**src/rtl/fme_input_sequencer.sv**
```systemverilog
// Replays the fixed 55-cycle fme input schedule from internal pixel/original/lambda buffers.
// Optional build macro FME_SEQ_DOUBLE_BUFFER_EN: ping-pong pixel banks so pixels can be loaded while streaming.
module fme_input_sequencer #(
    parameter int DATAWIDTH = 8
) (
    input  logic                 clock,
    input  logic                 reset,
    input  logic                 wr_en,
    input  logic [1:0]           wr_sel,
    input  logic [7:0]           wr_addr,
    input  logic [DATAWIDTH+7:0] wr_data,
    input  logic                 start,
    output logic                 busy,
    output logic                 done,
    output logic                 wr_err,
    output logic                 fme_enable,
    output logic [DATAWIDTH-1:0] in_0,
    output logic [DATAWIDTH-1:0] in_1,
    output logic [DATAWIDTH-1:0] in_2,
    output logic [DATAWIDTH-1:0] in_3,
    output logic [DATAWIDTH-1:0] in_4,
    output logic [DATAWIDTH-1:0] in_5,
    output logic [DATAWIDTH-1:0] in_6,
    output logic [DATAWIDTH-1:0] in_7,
    output logic [DATAWIDTH-1:0] in_8,
    output logic [DATAWIDTH-1:0] in_9,
    output logic [DATAWIDTH-1:0] in_10,
    output logic [DATAWIDTH-1:0] in_11,
    output logic [DATAWIDTH-1:0] in_12,
    output logic [DATAWIDTH-1:0] in_13,
    output logic [DATAWIDTH-1:0] in_14,
    output logic [DATAWIDTH-1:0] in_15,
    output logic [DATAWIDTH-1:0] original_0,
    output logic [DATAWIDTH-1:0] original_1,
    output logic [DATAWIDTH-1:0] original_2,
    output logic [DATAWIDTH-1:0] original_3,
    output logic [DATAWIDTH-1:0] original_4,
    output logic [DATAWIDTH-1:0] original_5,
    output logic [DATAWIDTH-1:0] original_6,
    output logic [DATAWIDTH-1:0] original_7,
    output logic [DATAWIDTH+7:0] lambda_r_SAD_0,
    output logic [DATAWIDTH+7:0] lambda_r_SAD_1,
    output logic [DATAWIDTH+7:0] lambda_r_SAD_2,
    output logic [DATAWIDTH+7:0] lambda_r_SAD_3,
    output logic [DATAWIDTH+7:0] lambda_r_SAD_4,
    output logic [DATAWIDTH+7:0] lambda_r_SAD_5
);
    localparam int LW = DATAWIDTH + 8;
    localparam logic [5:0] LAST_T = 6'd54;
    localparam logic [5:0] LAM_OFS [6] = '{6'd0, 6'd7, 6'd14, 6'd27, 6'd34, 6'd41};

    typedef enum logic {IDLE, RUN} state_t;
    state_t     state;
    logic [5:0] cnt;

`ifdef FME_SEQ_DOUBLE_BUFFER_EN
    localparam int   NBANK             = 2;
    localparam logic PIX_WR_WHILE_BUSY = 1'b1;
    logic play_bank;
    logic load_bank;
    assign load_bank = ~play_bank;
`else
    localparam int   NBANK             = 1;
    localparam logic PIX_WR_WHILE_BUSY = 1'b0;
    logic play_bank;
    logic load_bank;
    assign play_bank = 1'b0;
    assign load_bank = 1'b0;
`endif

    logic [DATAWIDTH-1:0] int_mem  [NBANK][256];
    logic [DATAWIDTH-1:0] orig_mem [NBANK][64];
    logic [LW-1:0]        lam_mem  [48];
    logic [DATAWIDTH-1:0] in_q     [16];
    logic [DATAWIDTH-1:0] orig_q   [8];
    logic [LW-1:0]        lam_q    [6];

    logic range_ok, busy_ok, wr_ok, lam_wr;
    always_comb begin
        range_ok = 1'b0;
        case (wr_sel)
            2'd0:    range_ok = 1'b1;
            2'd1:    range_ok = (wr_addr < 8'd64);
            2'd2:    range_ok = (wr_addr < 8'd48);
            default: range_ok = 1'b0;
        endcase
        busy_ok = !busy || (PIX_WR_WHILE_BUSY && (wr_sel != 2'd2));
        wr_ok   = wr_en && range_ok && busy_ok;
        lam_wr  = wr_ok && (wr_sel == 2'd2);
    end

    always_ff @(posedge clock) begin
        if (wr_ok) begin
            case (wr_sel)
                2'd0:    int_mem[load_bank][wr_addr] <= wr_data[DATAWIDTH-1:0];
                2'd1:    orig_mem[load_bank][wr_addr[5:0]] <= wr_data[DATAWIDTH-1:0];
                2'd2:    lam_mem[wr_addr[5:0]] <= wr_data;
                default: ;
            endcase
        end
    end

    // start is taken when idle or in the done cycle (busy=1, done=1); any other start is dropped.
    // The edge that takes start produces the t=0 outputs.
    logic       accept, run_next, in_window, orig_window, ime;
    logic [5:0] t_next;
    logic [3:0] int_col;
    logic [2:0] orig_col, grp;
    logic [5:0] lam_idx  [6];
    logic [LW-1:0] lam_next [6];

    always_comb begin
        accept      = start && ((state == IDLE) || (cnt == LAST_T));
        run_next    = accept || ((state == RUN) && (cnt != LAST_T));
        t_next      = accept ? 6'd0 : cnt + 6'd1;
        in_window   = (t_next >= 6'd1) && (t_next <= 6'd16);
        orig_window = (t_next >= 6'd6) && (t_next <= 6'd13);
        int_col     = 4'(t_next - 6'd1);
        orig_col    = 3'(t_next - 6'd6);
        ime         = 1'b0;
        grp         = 3'd6;
        if (t_next <= 6'd16)      ime = 1'b1;
        else if (t_next <= 6'd27) grp = 3'd3;
        else if (t_next == 6'd28) grp = 3'd0;
        else if (t_next <= 6'd36) grp = 3'd4;
        else if (t_next == 6'd37) grp = 3'd1;
        else if (t_next <= 6'd45) grp = 3'd5;
        else if (t_next == 6'd46) grp = 3'd2;
        // A lambda write landing on the same edge as t=0 must be visible at t=0.
        for (int k = 0; k < 6; k++) begin
            lam_idx[k]  = ime ? (6'd21 + 6'(k)) : (LAM_OFS[k] + {3'd0, grp});
            lam_next[k] = (lam_wr && (wr_addr[5:0] == lam_idx[k])) ? wr_data : lam_mem[lam_idx[k]];
        end
    end

    always_ff @(posedge clock) begin
        if (!reset) begin
            state      <= IDLE;
            cnt        <= '0;
            busy       <= 1'b0;
            done       <= 1'b0;
            wr_err     <= 1'b0;
            fme_enable <= 1'b0;
            for (int r = 0; r < 16; r++) in_q[r] <= '0;
            for (int r = 0; r < 8; r++) orig_q[r] <= '0;
            for (int k = 0; k < 6; k++) lam_q[k] <= '0;
`ifdef FME_SEQ_DOUBLE_BUFFER_EN
            play_bank  <= 1'b0;
`endif
        end else begin
            wr_err <= wr_en && !wr_ok;
            if (run_next) begin
                state      <= RUN;
                cnt        <= t_next;
                busy       <= 1'b1;
                fme_enable <= 1'b1;
                done       <= (t_next == LAST_T);
                for (int k = 0; k < 6; k++) lam_q[k] <= lam_next[k];
                if (in_window)
                    for (int r = 0; r < 16; r++) in_q[r] <= int_mem[play_bank][{4'(r), int_col}];
                if (orig_window)
                    for (int r = 0; r < 8; r++) orig_q[r] <= orig_mem[play_bank][{3'(r), orig_col}];
            end else begin
                state      <= IDLE;
                busy       <= 1'b0;
                fme_enable <= 1'b0;
                done       <= 1'b0;
                for (int k = 0; k < 6; k++) lam_q[k] <= '0;
            end
`ifdef FME_SEQ_DOUBLE_BUFFER_EN
            if (accept) play_bank <= ~play_bank;
`endif
        end
    end

    assign in_0  = in_q[0];
    assign in_1  = in_q[1];
    assign in_2  = in_q[2];
    assign in_3  = in_q[3];
    assign in_4  = in_q[4];
    assign in_5  = in_q[5];
    assign in_6  = in_q[6];
    assign in_7  = in_q[7];
    assign in_8  = in_q[8];
    assign in_9  = in_q[9];
    assign in_10 = in_q[10];
    assign in_11 = in_q[11];
    assign in_12 = in_q[12];
    assign in_13 = in_q[13];
    assign in_14 = in_q[14];
    assign in_15 = in_q[15];
    assign original_0 = orig_q[0];
    assign original_1 = orig_q[1];
    assign original_2 = orig_q[2];
    assign original_3 = orig_q[3];
    assign original_4 = orig_q[4];
    assign original_5 = orig_q[5];
    assign original_6 = orig_q[6];
    assign original_7 = orig_q[7];
    assign lambda_r_SAD_0 = lam_q[0];
    assign lambda_r_SAD_1 = lam_q[1];
    assign lambda_r_SAD_2 = lam_q[2];
    assign lambda_r_SAD_3 = lam_q[3];
    assign lambda_r_SAD_4 = lam_q[4];
    assign lambda_r_SAD_5 = lam_q[5];
endmodule

```
**config.mk**
```make
export PLATFORM = asap7
export DESIGN_NAME = fme_input_sequencer
export DESIGN_NICKNAME = d
export VERILOG_FILES = /design/src/rtl/fme_input_sequencer.sv
export SDC_FILE = /design/constraint.sdc
export NUM_CORES = 2
export LEC_CHECK = 0
export BUFFER_PORTS_ARGS = -buffer_cell BUFx3_ASAP7_75t_R
export CAP_MARGIN = 20
export CORE_ASPECT_RATIO = 0.7
export CORE_UTILIZATION = 40
export CORNER = BC
export DETAILED_ROUTE_END_ITERATION = 6
export GPL_TIMING_DRIVEN = 0
export PLACE_DENSITY = 0.6
export SYNTH_ARGS = -nofsm -noshare
export SYNTH_HDL_FRONTEND = slang
export SYNTH_SLANG_ARGS = --single-unit
```
**constraint.sdc**
```tcl
# times in ps, capacitances in fF
create_clock -name clock -period 500 [get_ports clock]
set_clock_uncertainty 20 [all_clocks]
set_input_delay 50 -clock clock [delete_from_list [all_inputs] [get_ports clock]]
set_output_delay 50 -clock clock [all_outputs]
set_load 0.5 [all_outputs]
```
==> results_dict.tcl <==
set metrics [dict create \
    status "complete, but fails checks" \
    violations "setup timing" \
    antenna_left 0 \
    drc_errors 0 \
    ys_seq_elements 3625 \
    timing.rr.start "cnt[3]$_SDFFE_PN0P_" \
    dpl_worst_slack_ps 9.37 \
    tightest_slew_ps 162 \
    io_buffers 302 \
    row_count 238 \
    finalCritPeriodShare_pct 101 \
    finalHoldViolCount 0 \
    antenna_cells 0 \
    hold_path_end "in_q[0][39]$_SDFFCE_PN0P_" \
    synth_ff_type "DFFHQNx1" \
    crit_type "reg2reg" \
    start_kind "register" \
    synth_warnings 2 \
    dieArea_mm2 0.00624 \
    die_x_um 94.0 \
    synth.top_cells.by_area "DFFHQNx1, AO21x1, NOR2x1" \
    cts_buffers 183 \
    die_height_um 66.4 \
    m3_length_mm 36.4 \
    htreeDepth 4 \
    hold_class "reg2reg" \
    period_needed_ps 505 \
    layout-drive-gt1-share_pct 21.9 \
    grt_pass1_vias 147944 \
    dr_wl_m4_mm 15.6 \
    initial_utilization_pct 40.1 \
    clkTransAtPathRegs_ps 14 \
    ir_drop_mv 6.73 \
    drt_pre_antenna_iters 6 \
    endpoint_kind "register" \
    reg2reg_slack_ps -5 \
    netlist.top_cell.by_area "DFFHQNx1" \
    power.density_mw_per_mm2 9570 \
    yosys.area.top_type_share_pct 44.6 \
    dpl.hpwl_mm 64.0 \
    syn-cell-area_mm2 0.00237 \
    crit_arrival_ps 586 \
    vias 189516 \
    seq_area_frac_synth_pct 44.6 \
    m2_length_mm 33.5 \
    finalWorstSetupSlack_ps -4.66 \
    core_area_mm2 0.00591 \
    syn_area_per_cell_um2 0.130 \
    synth_common_cells "AO21x1, DFFHQNx1, NOR2x1" \
    synthesis.nets 18182 \
    nets 18849 \
    leakage_nw 1680 \
    drv_cap 0 \
    grt_max_degree 29 \
    drt_wl_total_mm 87.7 \
    rr_worst_depth 12 \
    hold_depth 2 \
    dpl.cell_count 19290 \
    syn_inst 18152 \
    clockRootBuffer "BUFx24" \
    routed_via_density 9.58 \
    yosysMostFrequentCell "AO21x1" \
    ios 322 \
    ys_types 44 \
    grt_usage_pct 15.9 \
    routabilityCongestion 0.660 \
    post_drt_wl_per_cell_um 4.43 \
    stdcell_count 19792 \
    insertion_delay_ps 124 \
    timing.fmax_ghz 1.98 \
    finalSetupViolations 2 \
    drtIter0Drc 5387 \
    rsz0062_at_grt "true" \
    relSlewSlack_pct 49.4 \
    cts_max_path_buffers 4 \
    area_growth_pct 7.18 \
    slew_violations 0 \
    finalPower_mw 24.3 \
    r2r-end "lam_q[0][59]$_SDFF_PP0_" \
    cts_tree "built" \
    critPathRequiredTime_ps 581 \
    async_flop_share_pct 0 \
    cp_max_fo 10 \
    cts.sinks 3625 \
    postCtsSetupBuffers 0 \
    grt_pass1_wl_mm 115 \
    hold_start "in_q[0][39]$_SDFFCE_PN0P_" \
    grt.overflow.total 0 \
    holdWs_ps 23.3 \
]
-- cells by family after synthesis --
family,count (synthesis),share of synthesized area [%]
and+or+nand+nor,5888,21.9
xor gates and xnor gates,18,0.125
buffers and inverters,2332,6.75
DFF,3625,44.6
AOI/OAI and AO/OA,6289,26.6
-- sequential cells by signal (all words and copies together), names as in the netlist --
signal    cells
orig_mem    512
state         1
int_mem    2048
done          1
lam_q        96
orig_q       64
wr_err        1
cnt           6
lam_mem     768
in_q        128
-- routing by layer --
layer  vias up  GRT usage [%]  share of wire (%)
M1       63933              -                  -
M2      106084           39.9                 38
M3       17931           27.7                 42
M4        1480           9.03                 18
M5          86           2.23                2.3
M6           2              0              0.091
M7           -              0             0.0034
-- cell usage in the layout (no fill, tap or decap), types with 108 or more instances in the layout --
cell type and n:
AND2x2 370, AND3x1 832, AO21x1 4300, AO221x1 610
BUFx2 2092, BUFx24 203, BUFx3 339, DFFHQNx1 3625
INVx1 390, NAND2x1 461, NOR2x1 3391, OA211x2 792
OA21x2 108, OAI21x1 225, OR3x1 603
-- per-stage QoR --
stage	setup TNS (ps)	util, %	area [um^2]
global placement	0	41.0	2420
global route	-67.5	43.0	2540
detailed placement	0	41.0	2420
CTS	0	43.0	2540
finish	-5.59	43.0	2540
floorplan	0	-	2370
-- where the power goes --
group | leakage (nW) | switching (mW) | internal, mW
logic | 1120 | 1.54 | 1.03
registers | 462 | 0.181 | 11.3
clock network | 107 | 4.16 | 6.10
total | 1680 | 5.88 | 18.4
-- worst max-delay path, stage by stage (launching register included) --
cell and delay (ps):
DFFHQNx1 39, BUFx6f 16, INVx1 23, OR5x1 50, AOI21x1 46, NOR3x2 38
AO21x1 40, BUFx3 33, BUFx2 38, BUFx2 40, OA211x2 33, OR4x1 30
AOI21x1 14
-- area by class of cell --
type,count,area (um^2)
clock buffer,280,101
timing repair buffer,482,39.5
clock inverter,42,4.99
tap,836,24.4
inverter,390,17.1
fill,29126,3370
buffer,1942,143
multi-input combinational,12195,1150
sequential,3625,1060
-- worst max path at each step --
stage	start	to	slack, ps	cells past startpoint
floorplan	cnt[3]$_SDFFE_PN0P_	lam_q[0][14]$_SDFF_PP0_	115	13
global placement	cnt[3]$_SDFFE_PN0P_	orig_q[1][15]$_SDFFCE_PN0P_	5	14
detailed placement	cnt[3]$_SDFFE_PN0P_	orig_q[1][15]$_SDFFCE_PN0P_	9	13
CTS	cnt[3]$_SDFFE_PN0P_	orig_q[1][15]$_SDFFCE_PN0P_	8	14
global route	cnt[0]$_SDFFE_PN0P_	in_q[0][23]$_SDFFCE_PN0P_	-5	15
finish	cnt[3]$_SDFFE_PN0P_	lam_q[0][59]$_SDFF_PP0_	-5	12
-- what timing repair did --
action / 4_1_cts / 5_1_grt
endpoints found under the hold margin: 3507 / 0
resized for setup: 0 / 9
hold buffers: 180 / 0
endpoints found under the setup margin: 0 / 96
(Power assumes the default switching activity.)
